### config.mk
export PLATFORM = asap7
export DESIGN_NAME = vc_skid_buffer
export DESIGN_NICKNAME = d
export VERILOG_FILES = /design/src/rtl/vc_skid_buffer.sv
export SDC_FILE = /design/constraint.sdc
export NUM_CORES = 1
export LEC_CHECK = 0
export BUFFER_PORTS_ARGS = -buffer_cell BUFx2_ASAP7_75t_R
export CORE_MARGIN = 1.2
export CORE_UTILIZATION = 30
export CORNER = WC
export CTS_BUF_LIST = BUFx4_ASAP7_75t_R BUFx8_ASAP7_75t_R
export CTS_CLUSTER_SIZE = 20
export DETAILED_ROUTE_END_ITERATION = 12
export GPL_ROUTABILITY_DRIVEN = 0
export PLACE_DENSITY = 0.5
export SETUP_SLACK_MARGIN = 30.0
export SKIP_LAST_GASP = 1
export SLEW_MARGIN = 20
export SYNTH_ARGS = -nofsm -noshare
export SYNTH_HDL_FRONTEND = slang
export SYNTH_SLANG_ARGS = --single-unit
### constraint.sdc
# times in ps, capacitances in fF
create_clock -name clk -period 375 [get_ports clk]
set_clock_uncertainty 15 [all_clocks]
set_input_delay 18.75 -clock clk [delete_from_list [all_inputs] [get_ports clk]]
set_output_delay 18.75 -clock clk [all_outputs]
set_load 5 [all_outputs]
### src/rtl/vc_skid_buffer.sv
// Two-entry valid/ready skid buffer with strict FIFO ordering.
// Define VC_SKID_BUFFER_BYPASS_EN to let a message pass straight through when empty.
module vc_skid_buffer #(
  parameter int p_nbits = 32
) (
  input  logic               clk,
  input  logic               reset,
  input  logic               enq_val,
  output logic               enq_rdy,
  input  logic [p_nbits-1:0] enq_msg,
  output logic               deq_val,
  input  logic               deq_rdy,
  output logic [p_nbits-1:0] deq_msg,
  output logic [1:0]         num_free
);

  logic [p_nbits-1:0] entry_q [2];
  logic               enq_ptr_q, enq_ptr_d;
  logic               deq_ptr_q, deq_ptr_d;
  logic [1:0]         count_q, count_d;

  logic enq_fire, deq_fire, bypass, wr_en, rd_adv;

  assign enq_rdy  = reset && (count_q != 2'd2);
  assign num_free = 2'd2 - count_q;

`ifdef VC_SKID_BUFFER_BYPASS_EN
  // Empty buffer presents the upstream message directly.
  assign deq_val = reset && ((count_q != 2'd0) || enq_val);
  assign deq_msg = (count_q == 2'd0) ? enq_msg : entry_q[deq_ptr_q];
  assign bypass  = (count_q == 2'd0) && enq_fire && deq_fire;
`else
  assign deq_val = reset && (count_q != 2'd0);
  assign deq_msg = entry_q[deq_ptr_q];
  assign bypass  = 1'b0;
`endif

  assign enq_fire = enq_val && enq_rdy;
  assign deq_fire = deq_val && deq_rdy;
  assign wr_en    = enq_fire && !bypass;
  assign rd_adv   = deq_fire && !bypass;

  always_comb begin
    enq_ptr_d = enq_ptr_q ^ wr_en;
    deq_ptr_d = deq_ptr_q ^ rd_adv;
    count_d   = count_q + {1'b0, wr_en} - {1'b0, rd_adv};
  end

  always_ff @(posedge clk) begin
    if (!reset) begin
      count_q   <= 2'd0;
      enq_ptr_q <= 1'b0;
      deq_ptr_q <= 1'b0;
    end else begin
      count_q   <= count_d;
      enq_ptr_q <= enq_ptr_d;
      deq_ptr_q <= deq_ptr_d;
    end
  end

  // Storage is intentionally unreset; count gates visibility.
  always_ff @(posedge clk) begin
    if (wr_en) entry_q[enq_ptr_q] <= enq_msg;
  end

endmodule

== Yosys cells after proc, flatten, opt, wreduce, memory -nomap -nowiden ==
Memory sizes are Yosys's and may differ from the RTL's. A register that Yosys moved wholly into a read port is not among the register bits.
Index checks and enable logic that the tools add are counted.

* Word-level logic and storage cells: 18
* Bits in registers: 4
* Output and inout port bits: 36
* Memories: 1
* Bits in writable memories: 64

{| class="wikitable"
|+ Memories
! memory !! depth !! width !! rd ports !! clocked after memory_dff !! write ports !! line !! RTL
|-
| entry_q || 2 || 32 || 1 || 1 || 1 || 17 || <nowiki>logic [p_nbits-1:0] entry_q [2];</nowiki>
|}

* Equal/unequal tests: 1
* Bitwise gates (word level): 2
* Reduce and logical (&&, ||, !) cells: 5
* $add $sub $neg: 3
* Mux-type cells: 3

{| class="wikitable"
|+ Operator list
! cell !! count
|-
| $logic_and 1x1->1 || 4
|-
| $mux 1 || 3
|-
| $add 2x1->2 || 1
|-
| $ne 2x2->1 const B || 1
|-
| $reduce_bool 2->1 || 1
|-
| $sub 2x1->2 || 1
|-
| $sub 2x2->2 const A || 1
|-
| $xor 1x1->1 || 2
|}

== Longest topological paths before layout ==
Gate-level depths: netlist of run 1.

* Word-level depth: 5
* Gate-level depth with buffers: 7

== Worst setup path after synthesis of run 1 ==
No wires, ideal clock.

* Path type: register -> register
* From: reg count_q[1]
* To: mem entry_q[1][10]
* Path slack: 10.1 ps
* Arrival: 321.5 ps
* Required time: 331.7 ps
* Cell stages (with the launch flop): 6
* Library setup time: 28.3 ps
* Clock period less this slack: 364.9 ps
* Cells stage by stage: DFFHQNx1 -> INVx1 -> AO211x2 -> BUFx3 -> BUFx2 -> OA21x2

* Cells in the longest elaborated chain, start to end: 5

{| class="wikitable"
|+ RTL lines
! item !! line !! RTL
|-
| from (decl) || 20 || <nowiki>logic [1:0] count_q, count_d;</nowiki>
|-
| from (signal assigned) || 55 || <nowiki>count_q <= count_d;</nowiki>
|-
| $ne 2x2->1 || 24 || <nowiki>assign enq_rdy = reset && (count_q != 2'd2);</nowiki>
|-
| $logic_and 1x1->1 || 24 ||
|-
| $logic_and 1x1->1 || 38 || <nowiki>assign enq_fire = enq_val && enq_rdy;</nowiki>
|-
| $mux 1 || 63 || <nowiki>if (wr_en) entry_q[enq_ptr_q] <= enq_msg;</nowiki>
|-
| $mux 1 (implied by the code) || 63 ||
|-
| to (decl) || 17 ||
|}

Every way passes these cells.

==> implementation parameters, run 1 <==
Parameter                              Value

Worst setup path
  Worst path bufs/invs    2
  Crit path largest cell delay    127 ps
  Biggest fanout along the worst timing path    40
  Critical path's top delay family    flip-flops
  Slowest library cell on the worst path    DFFHQNx3_ASAP7_75t_R
  Crit path required time    341 ps
  Worst reg2reg path startpoint    count_q[1]
  Number of cell instances on the worst register-to-register path    6
  Slack of the worst reg-to-reg path    11 ps
  Crit path DAT    379 ps
  Crit path launch type    flop
  Crit-path cells    BUFx12f, NAND2x1, OA21x2, BUFx2
  Reg2reg end    entry_q[0][30]
  Critical Path Sink Type    output pin
  Critical setup path kind    reg -> out

Place
  Pre-CTS WS    31.9 ps
  Half-perimeter wire length after detailed placement    560 um
  Count of buffers inserted at the top-level ports    71

Global routing
  Overflow left after global routing    0
  Global-route wire length before repair    1410 um
  Maximum number of pins on one net before global-route repair    41
  Global-route usage over all layers    5.13%
  Vias in the first global route    3,222

Floorplanning
  Number of placement rows    45
  Die extent in y    14.7 um
  Initial core utilization    30.5%
  Overall die width    14.7 um
  Die Footprint    216 um^2
  IO Pins    72
  Area of the placeable core    149 um^2

Timing
  Final-layout worst hold slack    11.3 ps
  Setup repair after global routing missed its margin    true
  Crit path time final    413 ps
  Number of slew-limit violations in the final report    0
  Final setup margin    -38.2 ps
  Worst-margin pin slew    59.5 ps
  Final hold vios    0
  Max Clock Freq    2420 MHz
  Total of endpoints with negative setup slack in the final report    32
  Part of the cycle the worst path needs    110%
  Worst max-slew margin expressed relative to the limit    81.4%

Drt
  Remaining antenna violation count    0
  Total Routed Length    1010 um
  Length of the first detailed-routing pass in iterations    3
  Routed wire per std cell    1.57 um
  Detail-routed via count per cell    5.38
  Via count of the routed design    3,462
  DRC violation total after the first TritonRoute iteration    38
  Post-route DRC    0

Finish
  Share of post-route cells with drive strength above 1    62.8%
  Relative area change from synthesis to final layout    47.1%
  Post-layout nets    585
  Most common cell after layout, fill and taps aside    BUFx2_ASAP7_75t_R
  Leading cell types in the layout, fill and taps excluded    176 x BUFx2_ASAP7_75t_R, 68 x DFFHQNx1_ASAP7_75t_R, 67 x OA21x2_ASAP7_75t_R, 56 x NAND2x1_ASAP7_75t_R, 36 x INVx1_ASAP7_75t_R
  Final core occ    44.9%
  Number of antenna diodes    0

Clock tree
  Clock insertion delay at the later pin of the skew report    92 ps
  Number of buffers inserted during clock tree synthesis    9
  H-tree levels    3
  Clock root buffer master    BUFx4_ASAP7_75t_R
  Clock tree buffer depth    2
  Clock transition at the registers of the reported paths    36 ps
  CTS tree    built
  Clock Sinks    69

Power and ir drop
  Power density over the cells    8830 nW/um^2
  VDD IR max    0.00207 V
  Total power    0.591 mW
  Leakage    870 nW

Yosys
  Count of mapped cells out of synthesis    349
  Number of storage elements in the synthesis netlist    69
  Yosys synthesis warning count    1
  Mapped Nets    385
  Unique cell type count in the Yosys netlist    22
  Sequential-to-total area share from yosys stat    44.2%
  Avg Cell Area, Syn    0.130 um^2
  Summed instance area of the synthesized netlist    45.5 um^2

Min path
  Hold Crit Depth    4
  End point of the most critical hold path    enq_ptr_q
  Worst hold-check path type    in -> reg
  Worst min-delay path startpoint    reset

Outcome
  Failing checks    negative setup slack
  Status    finished with violations

Flow run
  Max Cap Viol    0
## report_power, final
group / internal [mW] / total (mW) / leakage, nW / switching (mW)
sequential: 0.234 / 0.264 / 216 / 0.0301
combinational: 0.121 / 0.213 / 627 / 0.0913
clock: 0.0541 / 0.115 / 26.6 / 0.0604
## tightest hold or removal path, delay by kind of cell
family / cells / cell delay (ps)
buffers and inverters: 3 / 96
AOI/OAI and AO/OA: 1 / 27
## through the flow
stage	std cells	instance area, um^2	setup TNS [ps]
floorplan	349	45.5	0
finish	644	66.9	-1026
CTS	614	61.1	-1123
detailed placement	493	51.4	0
global placement	493	51.4	0
global route	644	66.9	-1630
## cell families (layout without fill, tap and decap cells)
family,Yosys count,after routing,share of synthesized area (%)
and+or+nand+nor,108,108,20.8
AOI/OAI and AO/OA,106,106,23.9
DFF,69,69,44.2
buffers and inverters,64,269,10.4
xor gates and xnor gates,2,2,0.705
## per-layer routing
metal  wire length, um  GRT usage (%)  up-vias
M4                  82           2.69       45
M5                  43           2.60        0
M3                 453           9.18      137
M6                   0              0        0
M2                 429           10.9     1778
M7                   0              0        -
M1                   -              -     1502
## cells in the mapped netlist, drive strengths merged
library cell | instances | share of area (%)
INV | 38 | 3.8
OR3 | 1 | 0.19
XNOR2 | 2 | 0.71
AND3 | 1 | 0.19
AND4 | 1 | 0.22
OA21 | 67 | 15
AOI21 | 1 | 0.26
DFFHQN | 69 | 44
AO211 | 1 | 0.51
NAND2 | 65 | 13
OA211 | 3 | 0.77
NOR2 | 33 | 6.3
AO21 | 33 | 7.0
AO221 | 1 | 0.32
BUF | 26 | 6.6
AND2 | 7 | 1.3
## how the worst max path moves through the flow
stage | to | slack (ps) | cells past startpoint
CTS | deq_msg[23] | -41 | 4
floorplan | entry_q[1][10] | 28 | 6
detailed placement | entry_q[1][26] | 32 | 4
global placement | entry_q[1][6] | 36 | 4
global route | deq_msg[4] | -57 | 4
finish | deq_msg[4] | -38 | 4
## repair_timing
item,CTS,global route
hold buffers,101,0
endpoints found under the hold margin,69,0
pin swaps,1,17
setup buffers,4,18
setup endpoints to repair,48,92
cloned,0,12
resized for setup,15,65
## sequential cells by signal (all words and copies together), names as in the netlist, named ones only
name and flops:
entry_q 64, count_q 2, deq_ptr_q 1, enq_ptr_q 1
## layout make-up
cell class | instances | area (um^2)
multi-input cells | 216 | 21.5
inverters | 38 | 1.75
fillers | 773 | 82.0
clock buffers | 12 | 1.37
clock inverters | 4 | 0.262
repair buffers | 215 | 19.3
well taps | 90 | 2.62
flip-flops and latches | 69 | 20.1
(Power assumes the default switching activity.)
==> run 2: changes to the inputs <==
CTS_BUF_LIST = default   (was BUFx4_ASAP7_75t_R BUFx8_ASAP7_75t_R)
MAX_ROUTING_LAYER = M5   (was default)
==> implementation parameters, run 2 (synthesis gave the netlist of run 1 again) <==
Parameter                              Value

Floorplanning
  Number of placement rows    45 (unchanged)
  IO Pins    72 (unchanged)
  Initial core utilization    30.5% (unchanged)
  Die Footprint    216 um^2 (unchanged)
  Overall die width    14.7 um (unchanged)
  Die extent in y    14.7 um (unchanged)
  Area of the placeable core    149 um^2 (unchanged)

Global routing
  Overflow left after global routing    0 (unchanged)
  Vias in the first global route    3,266 (+1.4%)
  Global-route usage over all layers    6.62% (+1.5 points)
  Maximum number of pins on one net before global-route repair    41 (unchanged)
  Global-route wire length before repair    1410 um (-0.50%)

Power and ir drop
  Power dissipated by switching net loads    0.188 mW (+3.4%)
  Switching power share of the total    30.2% (-0.51 points)
  Power density over the cells    8860 nW/um^2 (+0.30%)
  Total power    0.622 mW (+5.2%)
  Leakage    954 nW (+9.7%)
  Power share of the clock group    18.1% (-1.3 points)
  VDD IR max    0.00196 V (-5.5%)
  Power share of the sequential group    42.6% (-2.0 points)
  Share of power burned in combinational logic    39.3% (+3.3 points)
  Internal    0.433 mW (+5.9%)

Worst setup path
  Worst reg2reg path startpoint    count_q[1]
  Worst path bufs/invs    3 (+1)
  Crit path launch type    flop
  Crit path largest cell delay    120 ps (-7 ps)
  Crit path required time    341 ps (about the same)
  Reg2reg end    entry_q[0][23]
  Crit path DAT    379 ps (about the same)
  Slack of the worst reg-to-reg path    12 ps (about the same)
  Critical Path Sink Type    output pin
  Slowest library cell on the worst path    DFFHQNx3_ASAP7_75t_R
  Critical setup path kind    reg -> out
  Crit-path cells    BUFx12f, BUFx10, NAND2x1, OA21x2, BUFx6f
  Critical path's top delay family    flip-flops
  Number of cell instances on the worst register-to-register path    5 (-1)
  Biggest fanout along the worst timing path    5 (-88%)

Finish
  # fillers    767 (-0.78%)
  Max FFs per register    64 (unchanged)
  Biggest regs    entry_q (64), count_q (2)
  Leading cell types in the layout, fill and taps excluded    145 x BUFx2_ASAP7_75t_R, 68 x DFFHQNx1_ASAP7_75t_R, 67 x OA21x2_ASAP7_75t_R, 49 x NAND2x1_ASAP7_75t_R, 43 x BUFx6f_ASAP7_75t_R
  Most common cell after layout, fill and taps aside    BUFx2_ASAP7_75t_R
  Relative area change from synthesis to final layout    54.3%
  Share of post-route cells with drive strength above 1    64.3% (+1.5 points)
  Number of antenna diodes    0 (unchanged)
  Register name with the most flops    entry_q
  Post-layout nets    583 (-0.34%)

Drt
  Post-route DRC    0 (unchanged)
  Length of the first detailed-routing pass in iterations    2 (-1)
  Total Routed Length    1030 um (+2.0%)
  Detail-routed via count per cell    5.47 (+1.7%)
  Remaining antenna violation count    0 (unchanged)
  Routed wire per std cell    1.60 um (+2.3%)
  DRC violation total after the first TritonRoute iteration    52 (+37%)
  Via count of the routed design    3,509 (+1.4%)

Timing
  Max Clock Freq    2420 MHz (about the same)
  Number of slew-limit violations in the final report    0 (unchanged)
  Setup repair after global routing missed its margin    true
  Worst max-slew margin expressed relative to the limit    70.9% (-10 points)
  Part of the cycle the worst path needs    110% (about the same)
  Total of endpoints with negative setup slack in the final report    32 (unchanged)
  Final setup margin    -38.2 ps (-0.0113 ps)
  Final hold vios    0 (unchanged)
  Final-layout worst hold slack    14.4 ps (+3.15 ps)
  Crit path time final    413 ps (+0.0113 ps)
  Worst-margin pin slew    93.1 ps (+33.6 ps)

Outcome
  Status    finished with violations
  Failing checks    negative setup slack

Clock tree
  Clock transition at the registers of the reported paths    35 ps (-2 ps)
  Clock tree buffer depth    2 (unchanged)
  Clock Sinks    69 (unchanged)
  H-tree levels    3 (unchanged)
  Number of buffers inserted during clock tree synthesis    9 (unchanged)
  CTS tree    built
  Clock root buffer master    BUFx4_ASAP7_75t_R
  Clock insertion delay at the later pin of the skew report    91 ps (about the same)

Flow run
  Max Cap Viol    0 (unchanged)

Min path
  Hold Crit Depth    4 (unchanged)
  Worst min-delay path startpoint    reset
  Worst hold-check path type    in -> reg
  End point of the most critical hold path    enq_ptr_q

Place
  Half-perimeter wire length after detailed placement    554 um (-1.1%)
  Count of buffers inserted at the top-level ports    71 (unchanged)
-- run 2: cell types whose count changed in the layout (fill, tap and decap cells not counted), sizes merged --
cell / previous run / this run
BUF: 227 / 226
INV: 42 / 41
-- run 2: what timing repair did --
| action | CTS | global route |
|---|---|---|
| hold buffers | 99 | 2 |
| endpoints found under the setup margin | 53 | 85 |
| gates cloned | 0 | 13 |
| pin swaps | 0 | 18 |
| resized for setup | 12 | 177 |
| setup buffers | 5 | 14 |
| hold endpoints to repair | 69 | 4 |
-- run 2: layer usage --
metal	share of wire [%]	GRT usage (%)	routed length [um]
M7	0	-	0
M3	45	9.36	465
M5	3.9	2.27	40
M4	6.0	2.10	62
M6	0	-	0
M2	45	11.3	461
-- run 2: stage by stage --
| step | setup slack [ps] | setup TNS (ps) | util [%] | instances | instance area, um^2 |
|---|---|---|---|---|---|
| floorplan | 28.0 | 0 | - | 349 | 45.5 |
| global placement | 32.6 | 0 | 34.5 | 493 | 51.4 |
| global route | -53.4 | -1511 | 47.1 | 642 | 70.2 |
| detailed placement | 24.7 | 0 | 34.5 | 493 | 51.4 |
| CTS | -40.0 | -1104 | 40.9 | 613 | 61.0 |
| finish | -38.2 | -1017 | 47.1 | 642 | 70.2 |
-- run 2: cell type report --
| cell class | count | area, um^2 | area share, % |
|---|---|---|---|
| timing repair buffer | 213 | 22.1 | 31.5 |
| multi-input combinational | 216 | 22.0 | 31.3 |
| sequential | 69 | 20.1 | 28.7 |
| tap | 90 | 2.62 | 3.74 |
| inverter | 38 | 1.72 | 2.45 |
| clock buffer | 13 | 1.39 | 1.97 |
| clock inverter | 3 | 0.219 | 0.312 |
-- run 2: how the worst max path moves through the flow --
stage                     startpoint              to  depth (start not counted)
after floorplan           count_q[1]  entry_q[1][10]                          6
after global placement    count_q[1]   entry_q[1][3]                          5
after detailed placement  count_q[1]   entry_q[1][1]                          5
final                           flop     deq_msg[23]                          5
after CTS                       flop     deq_msg[23]                          4
after global routing            flop     deq_msg[23]                          5
-- run 2: power groups by stage --
| stage | clock network, mW | logic [mW] | registers (mW) |
|---|---|---|---|
| after floorplan | 0 | 0.153 | 0.265 |
| after global placement | 0 | 0.180 | 0.267 |
| after global routing | 0.122 | 0.255 | 0.267 |
| after detailed placement | 0 | 0.181 | 0.267 |
| after CTS | 0.116 | 0.197 | 0.261 |
| final | 0.112 | 0.244 | 0.265 |
-- run 2: worst min-delay path, delay by kind of cell --
| family | cells | cell delay (ps) |
|---|---|---|
| compound gates | 1 | 27 |
| buf+inv | 3 | 98 |
==> run 3: changes to the inputs <==
--- a/config.mk
+++ b/config.mk
@@ -8,3 +8,3 @@
 export BUFFER_PORTS_ARGS = -buffer_cell BUFx2_ASAP7_75t_R
-export CORE_MARGIN = 1.2
+export CORE_MARGIN = 1
 export CORE_UTILIZATION = 30
@@ -16,2 +16,3 @@
 export PLACE_DENSITY = 0.5
+export RECOVER_POWER = 100
 export SETUP_SLACK_MARGIN = 30.0
==> constraint.sdc (replaced) <==
# times in ps, capacitances in fF
create_clock -name clk -period 375 [get_ports clk]
set_clock_uncertainty 15 [all_clocks]
set_input_delay 75 -clock clk [delete_from_list [all_inputs] [get_ports clk]]
set_output_delay 75 -clock clk [all_outputs]
set_load 5 [all_outputs]
==> implementation parameters, run 3 (synthesis gave the netlist of run 1 again) <==
Parameter                              Value

Drt
  Routed wire per std cell    1.69 um (+5.3%)
  Detail-routed via count per cell    5.64 (+3.2%)
  Total Routed Length    980 um (-4.9%)
  Post-route DRC    0 (unchanged)
  Remaining antenna violation count    0 (unchanged)
  Length of the first detailed-routing pass in iterations    2 (unchanged)
  DRC violation total after the first TritonRoute iteration    48 (-7.7%)
  Via count of the routed design    3,272 (-6.8%)

Power and ir drop
  Power share of the clock group    19.0% (+0.9 points)
  Power density over the cells    9170 nW/um^2 (+3.5%)
  Internal    0.406 mW (-6.1%)
  Total power    0.590 mW (-5.1%)
  Share of power burned in combinational logic    35.8% (-3.5 points)
  Power share of the sequential group    45.2% (+2.6 points)
  VDD IR max    0.00188 V (-3.7%)
  Switching power share of the total    31.0% (+0.78 points)
  Power dissipated by switching net loads    0.183 mW (-2.6%)
  Leakage    865 nW (-9.3%)

Place
  Count of buffers inserted at the top-level ports    71 (unchanged)
  Pre-CTS WS    10.7 ps (-14.0 ps)
  Half-perimeter wire length after detailed placement    559 um (+0.97%)
  Placed instance count    497 (+0.81%)

Worst setup path
  Critical Path Sink Type    output pin
  Crit path largest cell delay    131 ps (+11 ps)
  Crit path launch type    flop
  Slowest library cell on the worst path    DFFHQNx3_ASAP7_75t_R
  Biggest fanout along the worst timing path    28 (+23)
  Critical path's top delay family    flip-flops
  Crit-path cells    BUFx12f, NAND2x1, OA21x2, BUFx2
  Crit path DAT    379 ps (about the same)
  Critical setup path kind    reg -> out
  Crit path required time    285 ps (-56 ps)
  Worst path bufs/invs    2 (-1)

Finish
  Leading cell types in the layout, fill and taps excluded    108 x BUFx2_ASAP7_75t_R, 68 x DFFHQNx1_ASAP7_75t_R, 67 x OA21x2_ASAP7_75t_R, 57 x NAND2x1_ASAP7_75t_R, 37 x INVx1_ASAP7_75t_R
  Most common cell after layout, fill and taps aside    BUFx2_ASAP7_75t_R
  Relative area change from synthesis to final layout    41.4%
  Register name with the most flops    entry_q
  Biggest regs    entry_q (64), count_q (2)
  Post-layout nets    521 (-11%)
  Number of antenna diodes    0 (unchanged)
  Seq. cell area    20.1 um^2 (unchanged)
  Number of cells in the finished layout apart from fillers    580 (-9.7%)
  Max FFs per register    64 (unchanged)
  Footprint of the multi-input gates    22.6 um^2 (+2.7%)
  Final core occ    43.2% (-3.9 points)
  # fillers    767 (unchanged)
  Share of post-route cells with drive strength above 1    61.6% (-2.7 points)

Timing
  Worst-margin pin slew    64.1 ps (-29.0 ps)
  Number of slew-limit violations in the final report    0 (unchanged)
  Part of the cycle the worst path needs    125% (+15 points)
  Setup tns final    -2995 ps (-1978 ps)
  Total of endpoints with negative setup slack in the final report    58 (+81%)
  Max Clock Freq    2130 MHz (-12%)
  Final hold vios    0 (unchanged)
  Final setup margin    -93.5 ps (-55.3 ps)
  Setup repair after global routing missed its margin    true
  Crit path time final    469 ps (+55.3 ps)
  Worst max-slew margin expressed relative to the limit    80.0% (+9.1 points)

Global routing
  Vias in the first global route    2,990 (-8.5%)
  Global-route wire length before repair    1320 um (-6.4%)
  Overflow left after global routing    0 (unchanged)
  Global-route usage over all layers    6.55% (-0.065 points)
  Maximum number of pins on one net before global-route repair    35 (-15%)

Clock tree
  Number of buffers inserted during clock tree synthesis    9 (unchanged)
  Clock root buffer master    BUFx4_ASAP7_75t_R
  Clock Sinks    69 (unchanged)
  CTS tree    built
  Clock insertion delay at the later pin of the skew report    91 ps (about the same)
  H-tree levels    3 (unchanged)
  Clock tree buffer depth    2 (unchanged)
  Clock transition at the registers of the reported paths    32 ps (-3 ps)

Outcome
  Failing checks    negative setup slack
  Status    finished with violations

Floorplanning
  Initial core utilization    30.5% (unchanged)
  Number of placement rows    45 (unchanged)
  IO Pins    72 (unchanged)
  Die Footprint    205 um^2 (-5.4%)
  Die extent in y    14.3 um (-2.7%)
  Overall die width    14.3 um (-2.7%)
  Area of the placeable core    149 um^2 (unchanged)

Flow run
  Max Cap Viol    0 (unchanged)

Min path
  Worst hold-check path type    in -> reg
==> run 3: cell types whose count changed in the layout (fill, tap and decap cells not counted), moves of 8 or more <==
cell	delta
NAND2x1_ASAP7_75t_R	+8
BUFx6f_ASAP7_75t_R	-23
BUFx2_ASAP7_75t_R	-37
NOR2x1_ASAP7_75t_R	-18
NOR2x2_ASAP7_75t_R	+18
NAND2x2_ASAP7_75t_R	-8
==> run 3: what timing repair did <==
item / 4_1_cts / 5_1_grt
gates cloned: 0 / 15
setup endpoints to repair: 38 / 101
setup buffers: 9 / 15
hold endpoints to repair: 22 / 17
hold buffers: 21 / 9
pin swaps: 2 / 8
resized for setup: 21 / 107
==> run 3: final timing paths <==
check                 start              to  slack, ps  cells after the start
max                    flop     deq_msg[15]        -94                      4
min             enq_msg[28]  entry_q[1][28]          9                      2
max reg2reg      count_q[0]  entry_q[0][15]        -12                      8
min reg2reg  entry_q[1][24]  entry_q[1][24]         82                      2
==> run 3: power by group through the flow <==
stage | clock network (mW) | registers, mW | logic [mW]
floorplan | 0 | 0.265 | 0.153
global placement | 0 | 0.268 | 0.180
detailed placement | 0 | 0.267 | 0.181
CTS | 0.115 | 0.261 | 0.189
global route | 0.121 | 0.269 | 0.221
finish | 0.112 | 0.267 | 0.211
==> run 3: final cells by class <==
class | instances | share of cell area (%)
multi-input combinational | 216 | 35.1
sequential | 69 | 31.3
timing repair buffer | 151 | 24.4
tap | 90 | 4.08
inverter | 38 | 2.65
clock buffer | 13 | 2.15
clock inverter | 3 | 0.340
==> run 3: metrics by stage <==
step | hold WS, ps | area [um^2]
detailed placement | 82.1 | 51.7
CTS | 0.138 | 56.2
finish | 8.71 | 64.3
global route | 1.09 | 64.3
global placement | 82.1 | 51.7
floorplan | 72.7 | 45.5
==> run 3: layer usage <==
layer	wire (um)	up-vias	GRT usage [%]
M1	-	1374	-
M2	438	1728	10.9
M3	447	128	9.30
M4	61	42	2.62
M5	32	0	1.89
M6	0	0	-
M7	0	-	-
==> run 3: worst reg2reg max path, stage delays in order, from the launching register on <==
cell and delay (ps):
DFFHQNx1_ASAP7_75t_R 85, BUFx3_ASAP7_75t_R 39, INVx4_ASAP7_75t_R 17, BUFx6f_ASAP7_75t_R 26, OA211x2_ASAP7_75t_R 61, BUFx6f_ASAP7_75t_R 42
BUFx12f_ASAP7_75t_R 33, NAND2x1_ASAP7_75t_R 19, OA21x2_ASAP7_75t_R 32
